[src/rtl/eth_rx_framer.sv]
// Ethernet ingress framer: hunts for 0x55 preamble + 0xD5 SFD, strips it and
// forwards the frame bytes with SOF/EOF into a downstream FIFO write port.
module eth_rx_framer #(
  parameter int DATA_WIDTH = 8,
  parameter int PRE_MIN    = 5,
  parameter int MAX_LEN    = 1518
) (
  input  logic                  clock,
  input  logic                  reset,
  input  logic                  in_valid,
  output logic                  in_ready,
  input  logic [DATA_WIDTH-1:0] in_data,
  input  logic                  in_last,
  output logic                  wr_en,
  output logic                  wr_sof,
  output logic                  wr_eof,
  output logic [DATA_WIDTH-1:0] data_din,
  input  logic                  full,
  output logic [15:0]           frame_count,
  output logic [15:0]           drop_count
);

  localparam logic [DATA_WIDTH-1:0] PRE_BYTE = DATA_WIDTH'(8'h55);
  localparam logic [DATA_WIDTH-1:0] SFD_BYTE = DATA_WIDTH'(8'hD5);
  localparam logic [15:0]           LAST_IDX = 16'(MAX_LEN - 1);
  localparam logic [2:0]            PRE_NEED = 3'(PRE_MIN);

  typedef enum logic [2:0] {
    S_IDLE,
    S_PREAMBLE,
    S_FORWARD,
    S_DRAIN,
    S_DISCARD
  } state_e;

  state_e      state_q, state_d;
  logic [2:0]  pre_cnt_q, pre_cnt_d;
  logic [15:0] len_q, len_d;
  logic        first_q, first_d;
  logic [15:0] frame_q, drop_q;
  logic        frame_inc, drop_inc;

  // NOTE: every signal written here gets a default first, so no path leaves
  // a value unassigned and no latch is inferred.
  always_comb begin
    state_d   = state_q;
    pre_cnt_d = pre_cnt_q;
    len_d     = len_q;
    first_d   = first_q;
    frame_inc = 1'b0;
    drop_inc  = 1'b0;
    in_ready  = 1'b0;
    wr_en     = 1'b0;
    wr_sof    = 1'b0;
    wr_eof    = 1'b0;
    data_din  = '0;

    if (reset) begin
      unique case (state_q)
        S_IDLE: begin
          in_ready = 1'b1;
          if (in_valid) begin
            if (in_last) begin
              drop_inc = 1'b1;
            end else if (in_data == PRE_BYTE) begin
              state_d   = S_PREAMBLE;
              pre_cnt_d = 3'd1;
            end else begin
              state_d = S_DISCARD;
            end
          end
        end

        S_PREAMBLE: begin
          in_ready = 1'b1;
          if (in_valid) begin
            if (in_last) begin
              state_d  = S_IDLE;
              drop_inc = 1'b1;
            end else if (in_data == PRE_BYTE) begin
              if (pre_cnt_q != 3'd7) pre_cnt_d = pre_cnt_q + 3'd1;
            end else if (in_data == SFD_BYTE && pre_cnt_q >= PRE_NEED) begin
              state_d = S_FORWARD;
              first_d = 1'b1;
              len_d   = '0;
            end else begin
              state_d = S_DISCARD;
            end
          end
        end

        S_FORWARD: begin
          // Only this state stalls on a full FIFO; the write is the handshake.
          in_ready = ~full;
          if (in_valid && !full) begin
            wr_en    = 1'b1;
            data_din = in_data;
            wr_sof   = first_q;
            wr_eof   = in_last | (len_q == LAST_IDX);
            len_d    = len_q + 16'd1;
            first_d  = 1'b0;
            if (in_last) begin
              state_d   = S_IDLE;
              frame_inc = 1'b1;
            end else if (len_q == LAST_IDX) begin
              state_d   = S_DRAIN;
              frame_inc = 1'b1;
            end
          end
        end

        S_DRAIN: begin
          in_ready = 1'b1;
          if (in_valid && in_last) state_d = S_IDLE;
        end

        S_DISCARD: begin
          in_ready = 1'b1;
          if (in_valid && in_last) begin
            state_d  = S_IDLE;
            drop_inc = 1'b1;
          end
        end

        default: state_d = S_IDLE;
      endcase
    end
  end

  // NOTE: sequential state uses non-blocking assignments so every register
  // samples the pre-edge values of the others.
  always_ff @(posedge clock) begin
    if (!reset) begin
      state_q   <= S_IDLE;
      pre_cnt_q <= '0;
      len_q     <= '0;
      first_q   <= 1'b0;
      frame_q   <= '0;
      drop_q    <= '0;
    end else begin
      state_q   <= state_d;
      pre_cnt_q <= pre_cnt_d;
      len_q     <= len_d;
      first_q   <= first_d;
      if (frame_inc && frame_q != 16'hFFFF) frame_q <= frame_q + 16'd1;
      if (drop_inc && drop_q != 16'hFFFF) drop_q <= drop_q + 16'd1;
    end
  end

  assign frame_count = frame_q;
  assign drop_count  = drop_q;

endmodule
[config.mk]
export PLATFORM = asap7
export DESIGN_NAME = eth_rx_framer
export DESIGN_NICKNAME = d
export VERILOG_FILES = /design/src/rtl/eth_rx_framer.sv
export SDC_FILE = /design/constraint.sdc
export NUM_CORES = 1
export LEC_CHECK = 0
export ABC_AREA = 0
export ABC_CLOCK_PERIOD_IN_PS = 230
export BUFFER_PORTS_ARGS = -buffer_cell BUFx2_ASAP7_75t_R
export CORE_MARGIN = 2.5
export CORE_UTILIZATION = 51
export CORNER = BC
export CTS_CLUSTER_SIZE = 8
export DETAILED_ROUTE_END_ITERATION = 8
export GPL_TIMING_DRIVEN = 0
export HOLD_SLACK_MARGIN = 12.0
export PLACE_DENSITY_LB_ADDON = 0.12
export SLEW_MARGIN = 20
export SYNTH_ARGS = -nofsm -noshare
export SYNTH_HDL_FRONTEND = slang
export SYNTH_SLANG_ARGS = --single-unit
[constraint.sdc]
# times in ps, capacitances in fF
create_clock -name clock -period 230 [get_ports clock]
set_input_delay 23 -clock clock [delete_from_list [all_inputs] [get_ports clock]]
set_output_delay 23 -clock clock [all_outputs]
set_load 10 [all_outputs]
Word level (Yosys, flattened, before mapping)
Cells that the tools add are included.
{"block": "word_totals", "reg_bits": 55, "input_bits": 13, "word_cells": 107}
{"block": "classes", "n_addsub": 4, "n_lt_le_gt_ge": 1, "eq_ne": 23, "n_mux": 56, "bitwise": 2, "reduce_logical": 15}
{"op": "two-way mux 16 bit", "n": 5}
{"op": "two-way mux 3 bit", "n": 18}
{"op": "adder 16 x 1 -> 16 bit (second input constant)", "n": 3}
{"op": "inequality test 16 bit (second input constant)", "n": 2}
{"op": "case mux 16 bit (2 select lines)", "n": 1}
{"op": "two-way mux 1 bit", "n": 24}
{"op": "two-way mux 8 bit", "n": 3}
{"op": "inequality test 2 bit (second input constant)", "n": 10}
{"op": "equality test 16 x 11 -> 1 bit (second input constant)", "n": 1}
{"op": "case mux 3 bit (4 select lines)", "n": 1}
{"op": "inequality test 3 bit (second input constant)", "n": 3}
{"op": "equality test 8 x 7 -> 1 bit (second input constant)", "n": 1}
{"op": "equality test 8 bit (second input constant)", "n": 1}
{"op": "AND reduction 8 bit", "n": 1}
{"op": "AND reduction 7 bit", "n": 1}
{"op": "equality test 3 x 2 -> 1 bit (second input constant)", "n": 2}
{"op": "case mux 1 bit (2 select lines)", "n": 3}
{"op": "case mux 3 bit (2 select lines)", "n": 1}
{"op": "AND reduction 6 bit", "n": 1}
{"op": "logical AND 1 bit", "n": 5}
{"op": "nonzero test 2 bit", "n": 2}
{"op": "OR reduction 2 bit", "n": 2}
{"op": "OR reduction 4 bit", "n": 1}
{"op": "adder 3 x 1 -> 3 bit (second input constant)", "n": 1}
{"op": "8 further kinds", "n": 8}

Logic depth before layout (Yosys ltp)
Gate-level depths: netlist (run 1).
{"block": "logic_depth", "ltp_word": 7, "mapped_depth": 9, "depth_no_buf": 6}

Worst setup path after synthesis (run 1)
Ideal clock, no wire load.
{"block": "synth_timing", "kind": "register to register", "start": "reg frame_q[2] (netlist: frame_count[2])", "end": "reg frame_q[6] (netlist: frame_count[6])", "setup_ps": 10.1, "arrival_ps": 227.5, "slack_ps": -7.6, "path_stages_with_launch": 9, "path_buffers": 2, "synth_period_minus_slack_ps": 237.6, "cell_sequence": "DFFHQNx1 -> OR4x1 -> OR5x1 -> NOR2x1 -> OR3x1 -> BUFx2 -> BUFx3 -> OAI21x1 -> OA211x2"}
{"block": "synth_between", "elab_chain_len": 2, "elab_cells_between_ends": 3, "cone_classes": "add/sub: 1; eq/ne: 1; reduce/logical: 1"}
{"element": "start: declaration", "line_no": "40", "source": "logic [15:0] frame_q, drop_q;"}
{"element": "start signal: assignment", "line_no": "145", "source": "if (frame_inc && frame_q != 16'hFFFF) frame_q <= frame_q + 16'd1;"}
{"element": "parallel branches: the longest is 2 deep, another holds adder 16 x 1 -> 16 bit"}
Parallel ways; which one is timed is not known.
A chain may end at the register's enable or synchronous reset.

Final worst setup path (run 1)
{"block": "layout_timing", "start": "reg len_q[7]", "end": "out wr_eof"}
{"block": "layout_between", "elab_chain_len": 5}
{"element": "start: declaration", "line_no": "38", "source": "logic [15:0] len_q, len_d;"}
{"element": "start signal: assignment", "line_no": "143", "source": "len_q <= len_d;"}
{"element": "equality test 16 x 11 -> 1 bit", "line_no": "99", "source": "wr_eof = in_last | (len_q == LAST_IDX);"}
{"element": "bitwise OR 1 bit", "line_no": "99"}
{"element": "two-way mux 1 bit", "line_no": "95", "source": "if (in_valid && !full) begin"}
{"element": "two-way mux 1 bit", "line_no": "59", "source": "unique case (state_q)"}
{"element": "two-way mux 1 bit", "line_no": "58", "source": "if (reset) begin"}
{"element": "end: declaration", "line_no": "16", "source": "output logic wr_eof,"}
No other way between the ends.

==> results.toml, run 1 <==
[pwr]
powerDensity_mw_per_mm2 = 14800
p_total_uw = 793
peakVddDrop_uv = 5990
p_leak_uw = 0.0366

[critical_path]
crit_path_max_fanout = 4
required_ps = 207
r2r_cells = 8
start_kind = "register"
r2r_start = "len_q[7]"
path_class = "reg -> out"
r2r-end = "frame_count[14]"
r2r_slack_ps = -3
worstPathArrival_ps = 211
cp-end-kind = "output port"

[synthesis]
ys_warn_count = 1
synth-seq-cells = 55
syn-num-nets = 376
yosysSeqAreaShare_pct = 36.5
synth_cell_type_count = 27
synth_area_um2 = 43.9
synth_area_per_cell_um2 = 0.121
syn-instance-count = 363

[status]
status = "complete, but fails checks"
violations = "setup timing"

[drt]
drt_wl_total_um = 985
drt-pass1-iter-count = 4
drt_iter0_markers = 87
drc = 0
wl_per_cell_um = 1.89
detail-route-antenna-nets = 0
drt-vias-per-instance = 6.80
dr_total_vias = 3535

[finish]
final_cell_mix = "BUFx2 (62), INVx1 (55), DFFHQNx1 (51), AND3x1 (37)"
final_common_cell = "BUFx2"
drive_gt1_share_pct = 39.0
stdcell_area_um2 = 53.8
layout.nets = 466
area_delta_synth_final_pct = 22.5
stdcell_count = 520
antennaDiodeCount = 0
layout.filler_cells = 475

[grt]
grt_pass1_vias = 3267
grt_max_degree = 17
grtUsageTotal_pct = 5.63
gr-total-overflow = 0
grt_pass1_wl_um = 1560

[sta]
post-route-period-util_pct = 102
finalHoldViolations = 0
rsz0062_at_grt = "yes"
layout_min_cycle_time_ps = 234
setup_slack_ps = -4.21
max_freq_mhz = 4270
fin_skew_ps = 4.98
tightest_slew_ps = 54.8
maxSlewHeadroom_pct = 82.9
slew_violations = 0
setup_violations = 2

[worst_hold_path]
hold_depth = 4
hold_path.class = "in -> reg"
hold_path_end = "frame_count[15]"
min_from = "reset"

[floorplanning]
chipWidth_um = 14.3
start_util_pct = 53.3
placementRows = 33
die_area_um2 = 204
core_area_um2 = 82.3
die_h_um = 14.3
ioPinCount = 57

[cts]
tritoncts = "built"
cts_buffer_depth = 2
h-tree-depth = 2
clk_latency_ps = 45
clkTransAtPathRegs_ps = 36
root_buffer = "BUFx2"
cts-buffers-inserted = 5
numClockSinks = 55

[job]
drv_cap = 0

[placement]
postPlaceCellArea_um2 = 49.9
gp_routability_congestion = 0.521
port_buffers = 56
dp_cells = 485
place_hpwl_um = 727
[power breakdown]
group / total [uW] / switching [uW] / internal (uW)
clock: 160 / 119 / 40.8
sequential: 387 / 8.38 / 379
combinational: 246 / 135 / 110
total: 793 / 263 / 530
[cells in the mapped netlist]
library cell,instances,area (um^2)
INVx1,58,2.54
DFFHQNx1,55,16.0
AND3x1,37,3.24
OR3x1,27,2.36
OAI21x1,26,3.03
OA211x2,18,2.10
OR4x1,16,1.63
BUFx2,13,0.948
NAND2x1,13,1.14
OR2x2,13,1.14
AND2x2,12,1.05
AO21x1,12,1.05
OA21x2,11,1.12
NOR2x1,10,0.875
OR5x1,10,1.17
AOI21x1,9,1.05
XNOR2x2,8,1.28
AND4x1,4,0.408
AND5x1,2,0.233
AO32x1,2,0.233
AND5x2,1,0.292
AO221x1,1,0.146
AOI221x1,1,0.204
BUFx3,1,0.0875
BUFx6f,1,0.146
NOR3x1,1,0.160
OA31x2,1,0.219
[cell type report]
type                            count  area, um^2  area share (%)
Multi-Input combinational cell    235        24.2            45.1
Sequential cell                    55        16.1            29.9
Timing Repair Buffer               84        6.98            13.0
Inverter                           58        2.60            4.83
Tap cell                           66        1.92            3.58
Buffer                             14        1.36            2.52
Clock buffer                        6       0.437           0.814
Clock inverter                      2       0.146           0.271
[through the flow]
| stage | setup slack [ps] | hold slack, ps | util, % | setup TNS [ps] |
|---|---|---|---|---|
| 6_report | -4.21 | 19.2 | 65.3 | -6.85 |
| 5_1_grt | -10.9 | 19.7 | 65.3 | -28.0 |
| 4_1_cts | -4.70 | 19.5 | 64.5 | -4.70 |
| 3_5_place_dp | -16.6 | 36.0 | 60.7 | -163 |
| 3_3_place_gp | -15.7 | 35.0 | 60.7 | -153 |
| 2_1_floorplan | -3.81 | 34.0 | - | -6.34 |
[critical path, stage by stage (launching register included)]
cell	delay [ps]
DFFHQNx1	43
OR2x2	23
OR5x1	35
OA31x2	23
OR2x6	21
INVx3	5
BUFx6f	15
[worst max-delay path by stage]
stage / cells past startpoint / from / end / slack [ps]
floorplan: 7 / len_q[0] / len_q[15] / -4
global placement: 8 / frame_count[2] / frame_count[6] / -16
detailed placement: 8 / frame_count[2] / frame_count[6] / -17
CTS: 7 / len_q[0] / wr_eof / -5
global route: 6 / len_q[7] / wr_eof / -11
finish: 6 / len_q[7] / wr_eof / -4
[registers in the layout (all words and copies together), names as in the netlist]
name / flops
drop_count: 16
len_q: 16
state_q: 3
pre_cnt_q: 3
frame_count: 16
first_q: 1
[per-layer routing]
layer	track usage, %	wire length [um]
M2	12.4	398
M3	11.4	478
M4	1.99	79
M5	1.33	28
M6	0	0
M7	0	0
[cells by family after synthesis]
group,count (synthesis),share of synthesized area [%]
buf+inv,73,8.47
compound gates,81,20.9
simple gates,146,31.2
xor+xnor,8,2.92
flops,55,36.5
[what timing repair did]
action | 4_1_cts | 5_1_grt
pin swaps | 8 | 6
setup buffers | 23 | 4
hold buffers | 1 | 0
endpoints found under the hold margin | 4 | 0
setup endpoints to repair | 26 | 31
resized for setup | 22 | 18
Power figures use the tool's default switching activity.
==> run 2: changes to the inputs <==
- CORE_ASPECT_RATIO: default -> 1.1
- CORE_UTILIZATION: 51 -> 40
- GPL_ROUTABILITY_DRIVEN: default -> 0
==> results.toml, run 2 (synthesized netlist as in run 1, its figures left out) <==
[sta]
finalSetupTns_ps = -44.4
layout_min_cycle_time_ps = 237
maxSlewHeadroom_pct = 82.5
slew_violations = 0
setup_slack_ps = -7.13
post-route-period-util_pct = 103
finalHoldViolations = 0
max_freq_mhz = 4220
tightest_slew_ps = 56.0
rsz0062_at_grt = "yes"
setup_violations = 10
fin_skew_ps = 6.57
holdWs_ps = 19.8

[finish]
layout.nets = 466
area_delta_synth_final_pct = 24.3
antennaDiodeCount = 0
layout.filler_cells = 586
stdcell_count = 532
drive_gt1_share_pct = 39.4
final_common_cell = "BUFx2"
final_cell_mix = "BUFx2 (60), INVx1 (56), DFFHQNx1 (49), BUFx3 (39), AND3x1 (37)"
fin_util_pct = 52.1

[drt]
wl_per_cell_um = 1.87
drc = 0
drt_iter0_markers = 81
drt-vias-per-instance = 6.68
drt-pass1-iter-count = 2
drt_wl_total_um = 997
dr_total_vias = 3553
detail-route-antenna-nets = 0

[placement]
place_hpwl_um = 767
post-place-ws_ps = -17.1
port_buffers = 56
dp_cells = 497

[critical_path]
crit_slowest_cell = "DFFHQNx1"
slowest_delay_ps = 43
crit_path_max_fanout = 4
r2r_start = "len_q[2]"
required_ps = 207
start_kind = "register"
startpoint = "len_q[0]"
cpMostUsedCell = "BUFx6f"
worstPathCellList = "BUFx6f, OR4x1, OR3x1, OA31x2, OR2x6, INVx3, BUFx6f"
cp-end-kind = "output port"
worstPathArrival_ps = 214
path_delay_family = "simple AND/OR/NAND/NOR gates"
path_class = "reg -> out"
crit_buf_inv = 3

[pwr]
pwr-share-clk_pct = 30.6
power.switching_uw = 273
p_leak_uw = 0.0372
peakVddDrop_uv = 5610
comb_power_share_pct = 27.2
p_int_uw = 644
powerDensity_mw_per_mm2 = 16800
p_sw_share_pct = 29.8
p_seq_share_pct = 42.1

[floorplanning]
ioPinCount = 57
die_area_um2 = 240
core_area_um2 = 105
placementRows = 39
chipWidth_um = 15.0
die_h_um = 16.0
start_util_pct = 41.9

[cts]
tritoncts = "built"
cts-buffers-inserted = 5
root_buffer = "BUFx2"
clkTransAtPathRegs_ps = 41
clk_latency_ps = 47
numClockSinks = 55
cts_buffer_depth = 2
h-tree-depth = 2

[grt]
grt_max_degree = 19
grt_pass1_vias = 3160
gr-total-overflow = 0
grt_pass1_wl_um = 1560
grtUsageTotal_pct = 4.86

[job]
drv_cap = 0

[worst_hold_path]
min_from = "reset"
hold_path.class = "in -> reg"

[status]
violations = "setup timing"
status = "complete, but fails checks"
run 2: power groups by stage:
| stage | sequential [uW] | combinational (uW) | clock, uW |
|---|---|---|---|
| after floorplan | 401 | 187 | 0 |
| after global placement | 402 | 218 | 0 |
| after detailed placement | 402 | 218 | 0 |
| after CTS | 386 | 241 | 287 |
| after global routing | 388 | 259 | 293 |
| final | 386 | 250 | 281 |
run 2: worst paths after layout:
kind	depth (start not counted)	slack (ps)	endpoint
min	4	20	frame_count[15]
min reg2reg	1	43	frame_count[15]
max	7	-7	wr_eof
max reg2reg	6	3	len_q[15]
run 2: final cells by class:
cell class                 instances  area [um^2]  area share [%]
multi-input combinational        235         24.2            44.4
sequential                        55         16.1            29.6
timing repair buffer              85         6.81            12.5
inverter                          58         2.58            4.73
tap                               78         2.27            4.17
clock buffer                       7         1.24            2.27
buffer                            13         1.17            2.14
clock inverter                     1        0.117           0.214
run 2: per-stage QoR:
| stage | total power [uW] | instance area [um^2] |
|---|---|---|
| 2_1_floorplan | 588 | 43.9 |
| 3_3_place_gp | 620 | 50.3 |
| 3_5_place_dp | 620 | 50.3 |
| 4_1_cts | 915 | 54.0 |
| 5_1_grt | 940 | 54.5 |
| 6_report | 917 | 54.5 |
run 2: repair_timing:
| action | CTS | global route |
|---|---|---|
| setup buffers | 20 | 8 |
| endpoints found under the hold margin | 4 | 0 |
| pin swaps | 8 | 13 |
| gates resized for setup | 23 | 6 |
| hold buffers | 1 | 0 |
| setup endpoints to repair | 28 | 29 |
run 2: metal layers:
layer	vias to the layer above	global-route usage, %	wire (um)
M1	1447	-	-
M2	1915	11.1	426
M3	159	9.40	469
M4	32	1.83	72
M5	0	1.19	29
M6	0	0	0
M7	-	0	0
run 2: worst reg2reg max path, stage delays in order (launching register included):
cell      delay, ps
DFFHQNx2         55
OR4x1            31
OR5x1            41
OR5x1            36
OA21x2           20
OR3x1            18
OA211x2          25
